File: src/rtl/mult3_pkg.sv
// Shared constants and types for the mult3 engine: memory map, FSM states,
// default widths. Optional overflow flag build: MULT3_OVF_FLAG_EN.
package mult3_pkg;
  localparam int DW_DEF = 8;
  localparam int AW_DEF = 8;

  localparam int A_ADDR   = 1;
  localparam int B_ADDR   = 2;
  localparam int C_ADDR   = 3;
  localparam int PHI_ADDR = 4;
  localparam int PLO_ADDR = 5;
  localparam int OVF_ADDR = 6;

  typedef enum logic [3:0] {
    LD_A, LD_B, LD_C, MUL1, MUL2, ST_HI, ST_LO, ST_OVF, DONE
  } state_t;
endpackage

File: src/rtl/mult3_if.sv
// Single-port memory bus between the engine (master) and data_mem (slave).
interface mult3_if #(
  parameter int DW = 8,
  parameter int AW = 8
);
  logic          we;
  logic [AW-1:0] addr;
  logic [DW-1:0] wdata;
  logic [DW-1:0] rdata;

  modport master (output we, addr, wdata, input rdata);
  modport slave  (input we, addr, wdata, output rdata);
endinterface

File: src/rtl/mult3_data_mem.sv
// Data memory: combinational read, synchronous write, no reset so contents
// survive engine resets.
module data_mem #(
  parameter int DW = 8,
  parameter int AW = 8
) (
  input logic   clk,
  mult3_if.slave bus
);
  logic [DW-1:0] my_memory [2**AW];

  assign bus.rdata = my_memory[bus.addr];

  // write port
  always_ff @(posedge clk)
    if (bus.we) my_memory[bus.addr] <= bus.wdata;
endmodule

File: src/rtl/mult3_top.sv
// mult3 engine: loads a,b,c from memory, computes a*b*c mod 2^(2*DW) with two
// shift-add passes, stores the product high/low bytes and raises done.
// Define MULT3_OVF_FLAG_EN for the ovf port and the extra mem[6] write.
module mult3_top
  import mult3_pkg::*;
#(
  parameter int DW = DW_DEF,
  parameter int AW = AW_DEF
) (
  input  logic clk,
  input  logic reset,
`ifdef MULT3_OVF_FLAG_EN
  output logic ovf,
`endif
  output logic done
);
  localparam int PW = 2 * DW;

  mult3_if #(.DW(DW), .AW(AW)) bus ();
  data_mem #(.DW(DW), .AW(AW)) dm1 (.clk(clk), .bus(bus));

  state_t        state;
  logic [DW-1:0] a, b, c;
  logic [PW-1:0] acc, mcand, acc_nxt;
  logic [2:0]    cnt;
  logic          mul_bit;

  assign mul_bit = (state == MUL1) ? b[cnt] : c[cnt];

`ifdef MULT3_OVF_FLAG_EN
  // ovx/mcx extend acc/mcand upward so the full product is kept alongside
  // the truncated one; any bit left in ovx means the product overflowed.
  logic [DW-1:0] ovx, mcx, ovx_nxt;
  assign {ovx_nxt, acc_nxt} = {ovx, acc} + (mul_bit ? {mcx, mcand} : '0);
`else
  assign acc_nxt = acc + (mul_bit ? mcand : '0);
`endif

  // memory bus: address/write strobe follow the current state
  always_comb begin
    bus.we    = 1'b0;
    bus.addr  = AW'(A_ADDR);
    bus.wdata = acc[PW-1:DW];
    case (state)
      LD_B:   bus.addr = AW'(B_ADDR);
      LD_C:   bus.addr = AW'(C_ADDR);
      ST_HI:  begin bus.we = 1'b1; bus.addr = AW'(PHI_ADDR); end
      ST_LO:  begin bus.we = 1'b1; bus.addr = AW'(PLO_ADDR); bus.wdata = acc[DW-1:0]; end
`ifdef MULT3_OVF_FLAG_EN
      ST_OVF: begin bus.we = 1'b1; bus.addr = AW'(OVF_ADDR); bus.wdata = DW'(|ovx); end
`endif
      default: ;
    endcase
  end

  // sequencer and shift-add datapath
  always_ff @(posedge clk or negedge reset) begin
    if (!reset) begin
      state <= LD_A;
      done  <= 1'b0;
      a     <= '0;
      b     <= '0;
      c     <= '0;
      acc   <= '0;
      mcand <= '0;
      cnt   <= '0;
`ifdef MULT3_OVF_FLAG_EN
      ovx   <= '0;
      mcx   <= '0;
      ovf   <= 1'b0;
`endif
    end else begin
      case (state)
        LD_A: begin a <= bus.rdata; state <= LD_B; end
        LD_B: begin b <= bus.rdata; state <= LD_C; end
        LD_C: begin
          c     <= bus.rdata;
          acc   <= '0;
          mcand <= PW'(a);
          cnt   <= '0;
`ifdef MULT3_OVF_FLAG_EN
          ovx   <= '0;
          mcx   <= '0;
`endif
          state <= MUL1;
        end
        MUL1, MUL2: begin
          acc   <= acc_nxt;
          mcand <= mcand << 1;
          cnt   <= cnt + 3'd1;
`ifdef MULT3_OVF_FLAG_EN
          ovx   <= ovx_nxt;
          {mcx, mcand} <= {mcx, mcand} << 1;
`endif
          if (cnt == 3'd7) begin
            cnt <= '0;
            if (state == MUL1) begin
              // a*b always fits in PW bits, so the extensions restart at 0
              mcand <= acc_nxt;
              acc   <= '0;
`ifdef MULT3_OVF_FLAG_EN
              mcx   <= '0;
              ovx   <= '0;
`endif
              state <= MUL2;
            end else begin
              state <= ST_HI;
            end
          end
        end
        ST_HI: state <= ST_LO;
`ifdef MULT3_OVF_FLAG_EN
        ST_LO: state <= ST_OVF;
        ST_OVF: begin
          ovf   <= |ovx;
          done  <= 1'b1;
          state <= DONE;
        end
`else
        ST_LO: begin
          done  <= 1'b1;
          state <= DONE;
        end
`endif
        DONE: ;
        default: state <= LD_A;
      endcase
    end
  end
endmodule

File: config.mk
export PLATFORM = asap7
export DESIGN_NAME = mult3_top
export DESIGN_NICKNAME = d
export VERILOG_FILES = /design/src/rtl/mult3_pkg.sv /design/src/rtl/mult3_if.sv /design/src/rtl/mult3_data_mem.sv /design/src/rtl/mult3_top.sv
export SDC_FILE = /design/constraint.sdc
export NUM_CORES = 1
export LEC_CHECK = 0
export BUFFER_PORTS_ARGS = -buffer_cell BUFx4_ASAP7_75t_R
export CAP_MARGIN = 20
export CORE_AREA = 1 1 5.1 5.3
export CORNER = WC
export DETAILED_ROUTE_END_ITERATION = 12
export DIE_AREA = 0 0 6.1 6.3
export HOLD_SLACK_MARGIN = 12.0
export PLACE_DENSITY = 0.63
export SLEW_MARGIN = 20
export SYNTH_ARGS = -nofsm -noshare
export SYNTH_HDL_FRONTEND = slang
export SYNTH_SLANG_ARGS = --single-unit
export TNS_END_PERCENT = 100
File: constraint.sdc
# times in ps, capacitances in fF
create_clock -name clk -period 370 [get_ports clk]
set_clock_uncertainty 15 [all_clocks]
set_input_delay 55.5 -clock clk [delete_from_list [all_inputs] [get_ports clk]]
set_output_delay 55.5 -clock clk [all_outputs]
set_load 0.5 [all_outputs]
## After elaboration in Yosys (flattened, before gate mapping)

Cells that the tools add are included.
W data, S select, Z words.

| cells by class | value |
|---|---|
| add/subtract/negate cells | 1 |
| reduce and logical (&&, ||, !) cells | 4 |
| bitwise operators | 1 |
| equality and inequality tests | 9 |
| mux-type cells | 5 |

Operator list:

| operator | number |
|---|---|
| $pmux W4 S7 | 1 |
| $eq A4 B3 Y1 const B | 3 |
| $eq A4 B2 Y1 const B | 2 |
| $pmux W3 S2 | 1 |
| $eq A4 B1 Y1 const B | 1 |
| $eq A4 B4 Y1 const B | 1 |
| $logic_not A4 Y1 | 1 |
| $mux W4 | 1 |
| $add A3 B1 Y3 const B | 1 |
| $eq A3 B3 Y1 const B | 1 |
| $mux W3 | 1 |
| $ne A2 B2 Y1 const B | 1 |
| $reduce_and A2 Y1 | 1 |
| $reduce_bool A2 Y1 | 1 |
| $reduce_or A2 Y1 | 1 |
| $mux W1 | 1 |
| $not A1 Y1 | 1 |

| word-level totals | value |
|---|---|
| output and inout port bits | 1 |
| flip-flop bits (word level) | 8 |
| word-level logic and storage cells | 23 |
| input port bits | 2 |

## Depth between registers and ports, before layout

Gate-level depths: netlist of run 1.

| logic depth | value |
|---|---|
| depth after elaboration | 4 |
| gate-level depth with buffers | 5 |
| depth with buffers taken out | 4 |

## Least setup slack after synthesis of run 1

Ideal clock, no wire load.

| timing path | value |
|---|---|
| kind | register to register |
| from | reg state[2] |
| to | reg cnt[1] |
| stages on the path, launching flop included | 5 |
| path slack | 42.5 ps |
| clock period less this slack | 327.5 ps |
| buffers on the path | 0 |
| required time | 319.6 ps |
| library setup time | 35.4 ps |
| data arrival time | 277.2 ps |
| cell sequence | DFFASRHQNx1 -> INVx2 -> AND4x2 -> OR2x2 -> AO221x2 |

| on the way | value |
|---|---|
| cells in the longest elaborated chain, start to end | 3 |
| elaborated cells between the ends (all ways) | 6 |
| classes of those cells | 3 x eq/ne; 1 x mux; 2 x reduce/logical |

Ends and longest elaborated chain:

| item | RTL line | RTL |
|---|---|---|
| start: declaration | mult3_top.sv:22 | `state_t state;` |
| start signal: assignment | mult3_top.sv:59 | `state <= LD_A;` |
| start signal: assignment | mult3_top.sv:74 | `LD_A: begin a <= bus.rdata; state <= LD_B; end` |
| start signal: assignment | mult3_top.sv:75 | `LD_B: begin b <= bus.rdata; state <= LD_C; end` |
| $eq A4 B2 Y1 or $eq A4 B3 Y1 (tied branches) | mult3_top.sv:73 | `case (state)` |
| $reduce_or A2 Y1 | - |  |
| $pmux W3 S2 or $reduce_bool A2 Y1 (tied branches) | - |  |
| end signal: assignment | mult3_top.sv:90 | `cnt <= cnt + 3'd1;` |
| end: declaration | mult3_top.sv:25 | `logic [2:0] cnt;` |

Several ways; a longest one is shown, not always the timed one.
A chain may end at the register's enable or synchronous reset.

## Worst setup path after layout of run 1

| timing path | value |
|---|---|
| from | reg state[0] |
| to | reg cnt[1] |

The elaborated chain is that of the path after synthesis.

==> results.txt, run 1 <==
Outcome = complete, no violations
DRC Markers = 0
Seq/Total Area, Yosys = 45.7%
Power density cells = 3110 nW/um^2
Syn. warnings = 1
Final min period = 334 ps
Simple-gate share of the synthesized area = 24.8%
Worst slack, placed = 38.4 ps
WS Path Type = register to register
Vias in the first global route = 434
Layout area overhead = 29.7%
Mapped cell area = 6.63 um^2
Synth top area share = 45.7%
Post-Route WL = 101 um
Die W = 6.10 um
DR WL M3 = 46 um
Pins Over Slew Limit = 0
WL/cell = 1.06 um
Largest family of logic cells by synthesized area = simple AND/OR/NAND/NOR gates
Max Root-Sink Buffers = 2
Commonest register cell after synthesis = DFFASRHQNx1
Post-synthesis adder-cell area fraction = 0%
Final Hold Viols = 0
Placer's final routability congestion estimate = 0.488
FF+latch area = 3.03 um^2
Die Area = 38.4 um^2
Critical path endpoint category = register
IO Count = 3
FILL cells = 85
Largest net degree at the start of global routing = 9
Post-DR vias/cell = 5.17
Hold Path Class = primary input to async pin
RSZ-0062 raised after global routing = no
Slew margin rel. = 75.8%
Clock Tree Root = BUFx2
Core Area = 16.4 um^2
Critical Path RT = 381 ps
Worst R2R Path Depth = 4
CP startpoint kind = register
WL M2 = 45 um
Top post-synthesis cells by area = DFFASRHQNx1, AO221x2, AND2x2
GR Overflow Total = 0
Starting Density = 40.4%
TritonCTS Buffers = 3
Max-cap violation count = 0
Nets = 69
Post-synthesis xor/xnor area fraction = 0%
Static Leak = 96.4 nW
Post-CTS Setup Bufs = 0
Cells after Synth = 47
Max VDD drop = 0.720 mV
Layout cell share with drive strength beyond 1 = 43.1%
M3 Usage GRT = 6.18%
M4 Use GR = 1.38%
Fmax = 3.00 GHz
CP arrival = 345 ps
CP startpoint = state[0]
Worst-margin pin slew = 77.3 ps
GRT Total Usage = 3.68%
Area of the multi-input gates = 3.00 um^2
Ant diodes = 0
Avg Cell Area, Syn = 0.141 um^2
Area leader, netlist = DFFASRHQNx1
Final worst setup slack = 36.1 ps
WL M4 = 5 um
Die Ht = 6.30 um
Setup TNS Final = 0 ps
Max FO, Critical Path = 6
Count leader, synth = DFFASRHQNx1
First-pass GRT wire length = 173 um
#FFs+latches synth = 8
CTS tree = built
Period utilization = 90.2%
GR peak layer = M2
Iteration-0 DRC Markers = 0
Antenna-violating nets left = 0
Port Buffers = 2
FF-to-FF Start = state[0]
Synth cell types = 21
Post-Route Utilization = 52.4%
Via Count = 491
Drt pass-1 iters = 1
Worst skew pair latency = 54 ps
Compound-cell area share of the yosys netlist = 20.4%
M2 Use GR = 8.50%
H-tree depth = 1
Setup violators final = 0
TritonCTS Sinks = 8
Synth top cells by count = DFFASRHQNx1, INVx1, AND2x2, AND3x1, OR3x1
Clk slew on worst S/H paths = 23 ps
DP HPWL = 83.1 um
FFs w/ async S/R, synth = 100%
Row cnt = 15
[layout make-up]
class | count | share of cell area [%]
Inverter | 8 | 4.75
Clock buffer | 3 | 2.54
Tie cell | 8 | 4.07
Tap cell | 30 | 10.2
Timing Repair Buffer | 9 | 8.31
Multi-Input combinational cell | 29 | 34.9
Sequential cell | 8 | 35.3
[cell families (layout without fill, tap and decap cells)]
group / after synthesis / in the layout
compound gates: 11 / 11
flops: 8 / 8
other cells: 1 / 8
simple gates: 18 / 18
buf+inv: 9 / 20
[routing by layer]
layer  vias up  part of all wire, %
M7           -                    0
M6           0                    0
M5           0                  4.0
M4           7                  5.0
M3          20                   46
M2         271                   45
M1         193                    -
[worst max-delay path, cell delays in order, from the launching register on]
cell and delay (ps):
DFFASRHQNx1 116, INVx1 35, AND4x2 64, OR2x2 35, AO221x2 40
[sequential cells by signal, indices dropped and copies added (netlist names)]
name,flops
done,1
state,4
cnt,3
[final timing paths]
check	endpoint	slack, ps
worst max register to register	cnt[1]	36
worst min register to register	done	67
max in group asynchronous	cnt[0]	284
worst max-delay path	cnt[1]	36
worst min-delay path	done	37
min in group clk	done	67
[timing repair]
item	CTS	global route
resized for setup	0	0
hold buffers	2	0
hold endpoints to repair	8	0
[where the power goes]
group / leakage [nW] / internal, W / switching, W
clock network: 2.83 / 0.00000644 / 0.00000651
logic: 76.6 / 0.000000405 / 0.000000897
registers: 16.9 / 0.0000124 / 0
[metrics by stage]
| stage | area, um^2 | hold WS, ps | total power [W] | std cells |
|---|---|---|---|---|
| after floorplan | 6.94 | 12.3 | 0.0000132 | 54 |
| after global placement | 8.24 | 46.2 | 0.0000138 | 90 |
| after detailed placement | 8.24 | 46.0 | 0.0000138 | 90 |
| after CTS | 8.60 | 37.4 | 0.0000268 | 95 |
| after global routing | 8.60 | 37.3 | 0.0000277 | 95 |
| final | 8.60 | 36.5 | 0.0000267 | 95 |
[cells in the final DEF (no fill, tap or decap), types with 3 or more instances in the layout]
cell,synthesis,layout
BUFx2,0,10
DFFASRHQNx1,8,8
TIEHIx1,1,8
INVx1,6,6
AND2x2,3,3
OR3x1,3,3
AND3x1,3,3
No activity file was read; power rests on OpenSTA's default activity.
==> run 2, diff against run 1 <==
==> constraint.sdc (replaced) <==
# times in ps, capacitances in fF
create_clock -name clk -period 390 [get_ports clk]
set_clock_uncertainty 15 [all_clocks]
set_input_delay 58.5 -clock clk [delete_from_list [all_inputs] [get_ports clk]]
set_output_delay 58.5 -clock clk [all_outputs]
set_load 0.5 [all_outputs]
==> run 2 against run 1 <==
Effect of this change:
- routed wire length stayed put
- highest routed layer unchanged
- fmax shrank 2.3%
- global-route usage grew 0.39 points
- die area is the same
- sequential power fell by 5%
- sequential share of layout area is 1.2 points higher
- via count down 3.3%
- critical endpoint unchanged
- clock-buffer cell count unchanged
==> results.txt, run 2 (same netlist as run 1, synthesis figures left out) <==
Outcome = complete, no violations
Iteration-0 DRC Markers = 6
Max FO, Critical Path = 8
GRT Total Usage = 4.07%
Max-cap violation count = 0
Top reg by flops = state
Final Hold Viols = 0
Die Area = 38.4 um^2
WL/cell = 1.11 um
Row cnt = 15
Post-Layout Cell Count = 91
Slew margin rel. = 63.1%
H-tree depth = 1
First-pass GRT wire length = 186 um
Post-Route Utilization = 50.7%
Port Buffers = 2
Worst skew pair latency = 55 ps
WS Path Type = register to register
Power after layout = 0.0000255 W
Layout area overhead = 25.3%
GR Overflow Total = 0
Critical Path RT = 402 ps
TritonCTS Sinks = 8
Largest net degree at the start of global routing = 9
Max reg flops = 4
Cells after DPL = 86
Clk slew on worst S/H paths = 24 ps
Clock Tree Root = BUFx2
FILL cells = 83
Final worst setup slack = 48.4 ps
Antenna-violating nets left = 0
Critical path endpoint category = register
Top flop regs = state (4), cnt (3), done (1)
Max Root-Sink Buffers = 2
Vias in the first global route = 429
TritonCTS Buffers = 3
Via Count = 475
CP startpoint kind = register
RSZ-0062 raised after global routing = no
CP arrival = 354 ps
Post-DR vias/cell = 5.22
Period utilization = 87.6%
DP HPWL = 73.5 um
Pins Over Slew Limit = 0
DRC Markers = 0
Max VDD drop = 0.615 mV
Commonest non-fill, non-tap cells in the layout = DFFASRHQNx1, TIEHIx1, INVx1, BUFx2
Die W = 6.10 um
Static Leak = 89.5 nW
Power density cells = 3070 nW/um^2
Core Area = 16.4 um^2
Placer's final routability congestion estimate = 0.483
Final min period = 342 ps
Nets = 65
Ant diodes = 0
Worst slack, placed = 51.0 ps
Hold Path Class = primary input to async pin
IO Count = 3
CTS tree = built
Post-Route WL = 101 um
Worst-margin pin slew = 118 ps
Starting Density = 40.4%
Die Ht = 6.30 um
Setup TNS Final = 0 ps
Drt pass-1 iters = 2
Setup violators final = 0
Fmax = 2.93 GHz
Layout cell share with drive strength beyond 1 = 39.3%
[run 2: cell types whose count changed in the layout (fill, tap and decap cells not counted)]
cell and delta:
BUFx2 -4
[run 2: layer usage]
metal	vias to the layer above	wire length [um]	track usage (%)
M7	-	0	0
M6	0	0	0
M5	0	5	2.94
M4	9	9	1.72
M3	31	46	6.18
M2	251	39	9.65
M1	184	-	-
[run 2: repair_timing]
action	4_1_cts	5_1_grt
setup buffers	0	0
hold buffers	2	0
resized for setup	0	0
endpoints found under the hold margin	8	0
[run 2: final timing paths]
check | from | to | slack, ps | cells after the start
max | state[1] | cnt[1] | 48 | 3
min | reset | state[0] | 40 | 3
max reg2reg | state[1] | cnt[1] | 48 | 3
min reg2reg | done | done | 67 | 1
max in group asynchronous | reset | state[3] | 300 | 3
min in group clk | done | done | 67 | 1
[run 2: final cells by class]
cell class	count	area, um^2	share of cell area [%]
Sequential cell	8	3.03	36.5
Inverter	8	0.408	4.91
Multi-Input combinational cell	29	3.00	36.1
Tie cell	8	0.350	4.21
Tap cell	30	0.875	10.5
Clock buffer	3	0.219	2.63
Timing Repair Buffer	5	0.423	5.09
[run 2: power breakdown]
part / switching (W) / internal (W) / leakage (nW)
logic: 0.000000872 / 0.000000385 / 69.8
clock network: 0.00000632 / 0.00000611 / 2.83
registers: 0 / 0.0000118 / 16.9
[run 2: stage by stage]
step,hold slack [ps],area (um^2)
after global routing,39.6,8.31
final,40.0,8.31
after CTS,39.0,8.31
after detailed placement,49.3,7.95
after floorplan,15.3,6.94
after global placement,49.2,7.95
[run 2: worst max-delay path, cell delays in order (launching register included)]
cell and delay [ps]:
DFFASRHQNx1 133, AND4x2 86, OR2x2 39, AO221x2 40
==> run 3, diff against run 2 <==
==> constraint.sdc (replaced) <==
# times in ps, capacitances in fF
create_clock -name clk -period 390 [get_ports clk]
set_clock_uncertainty 15 [all_clocks]
set_input_delay 19.5 -clock clk [delete_from_list [all_inputs] [get_ports clk]]
set_output_delay 19.5 -clock clk [all_outputs]
set_load 0.5 [all_outputs]
==> run 3 against run 2 <==
Effect of this change:
- routed wire length up 5.9%
- combinational power up 11%
- worst setup slack worse by 2.1 ps
- cell area up 0.88%
- global-route usage up 0.096 points
- sequential cell count unchanged
- clock power about the same
- die area unchanged
- fmax down 0.61%
- hold slack worse by 15 ps
- register-to-register slack worse by 2 ps
- total power up 0.93%
- critical path type unchanged
==> results.txt, run 3 (same netlist as run 1, synthesis figures left out) <==
Die W = 6.10 um
# resized after CTS = 0
CTS Hold Buffers Added = 3
Die Area = 38.4 um^2
Final Instance Area = 8.38 um^2
Post-CTS Setup Bufs = 0
Max reg flops = 4
Dpl cell area = 7.95 um^2
Layout area overhead = 26.4%
TritonCTS Sinks = 8
FILL cells = 83
Setup violators final = 0
H-tree depth = 1
RSZ-0062 raised after global routing = no
WL/cell = 1.16 um
Max Root-Sink Buffers = 2
DP HPWL = 73.5 um
Post-Route WL = 107 um
IO Count = 3
DRC Markers = 0
GRT Total Usage = 4.17%
Drt pass-1 iters = 2
FF-to-FF Start = state[1]
Commonest non-fill, non-tap cells in the layout = DFFASRHQNx1, TIEHIx1, BUFx2
CP startpoint kind = register
Row cnt = 15
Clock Tree Root = BUFx2
Static Leak = 90.4 nW
Ant diodes = 0
CP startpoint = state[1]
Period utilization = 88.1%
Placer's final routability congestion estimate = 0.483
Hold Path Class = primary input to async pin
Critical-path top delay cell = DFFASRHQNx1
First-pass GRT wire length = 191 um
CP max stage delay = 134 ps
Nets = 66
Core Area = 16.4 um^2
Layout cell share with drive strength beyond 1 = 40.3%
Top reg by flops = state
Vias in the first global route = 421
CTS tree = built
Worst skew pair latency = 56 ps
Pins Over Slew Limit = 0
Critical Path RT = 403 ps
Iteration-0 DRC Markers = 2
Top flop regs = state (4), cnt (3), done (1)
Slew margin rel. = 62.5%
Port Buffers = 2
Max VDD drop = 0.619 mV
Via Count = 488
CP arrival = 356 ps
Max-cap violation count = 0
TritonCTS Buffers = 3
Critical-path cell list = AND4x2, OR2x2, AO221x2
Final Hold Viols = 0
Max FO, Critical Path = 8
WS Path Type = register to register
Starting Density = 40.4%
Post-DR vias/cell = 5.30
Outcome = complete, no violations
GR Overflow Total = 0
Worst-margin pin slew = 120 ps
Die Ht = 6.30 um
Power density cells = 3070 nW/um^2
Largest net degree at the start of global routing = 9
Final min period = 344 ps
Fmax = 2.91 GHz
Critical path endpoint category = register
Antenna-violating nets left = 0
Setup TNS Final = 0 ps
Clk slew on worst S/H paths = 24 ps
## run 3: where the power goes
group | switching, W | internal [W] | total, W
logic | 0.000000920 | 0.000000484 | 0.00000147
registers | 0 | 0.0000118 | 0.0000118
clock network | 0.00000641 | 0.00000611 | 0.0000125
total | 0.00000733 | 0.0000183 | 0.0000258
## run 3: through the flow
step	worst slack (ps)	hold slack, ps	util, %	power (W)	cells
after global placement	53.6	10.2	48.4	0.0000131	86
after global routing	38.5	25.6	51.1	0.0000267	92
final	46.3	25.3	51.1	0.0000258	92
after CTS	48.3	22.3	51.1	0.0000259	92
after detailed placement	51.0	10.3	48.4	0.0000131	86
after floorplan	62.5	-23.7	-	0.0000125	54
## run 3: worst max-delay path, delay by kind of cell, from the launching register on
family          cells  cell delay (ps)
compound gates      1               40
flops               1              134
simple gates        2              126
## run 3: routing by layer
| metal | up-vias | global-route usage [%] | routed length, um | part of all wire, % |
|---|---|---|---|---|
| M1 | 186 | - | - | - |
| M3 | 33 | 6.02 | 48 | 45 |
| M6 | 0 | 0 | 0 | 0 |
| M2 | 262 | 10.2 | 42 | 39 |
| M5 | 0 | 3.16 | 7 | 6.5 |
| M7 | - | 0 | 0 | 0 |
| M4 | 7 | 1.72 | 9 | 8.4 |
## run 3: final cells by class
class,instances,area [um^2],share of cell area (%)
Multi-Input combinational cell,29,3.00,35.8
Inverter,8,0.408,4.87
Tie cell,8,0.350,4.17
Timing Repair Buffer,6,0.496,5.91
Tap cell,30,0.875,10.4
Sequential cell,8,3.03,36.2
Clock buffer,3,0.219,2.61
## run 3: path summary, 6_finish.rpt
kind                                  to  cells after the start  slack [ps]
worst max-delay path              cnt[1]                      3          46
min in group clk                    done                      1          67
worst max register to register    cnt[1]                      3          46
worst min-delay path              cnt[2]                      4          25
worst min register to register      done                      1          67
max in group asynchronous       state[3]                      4         314
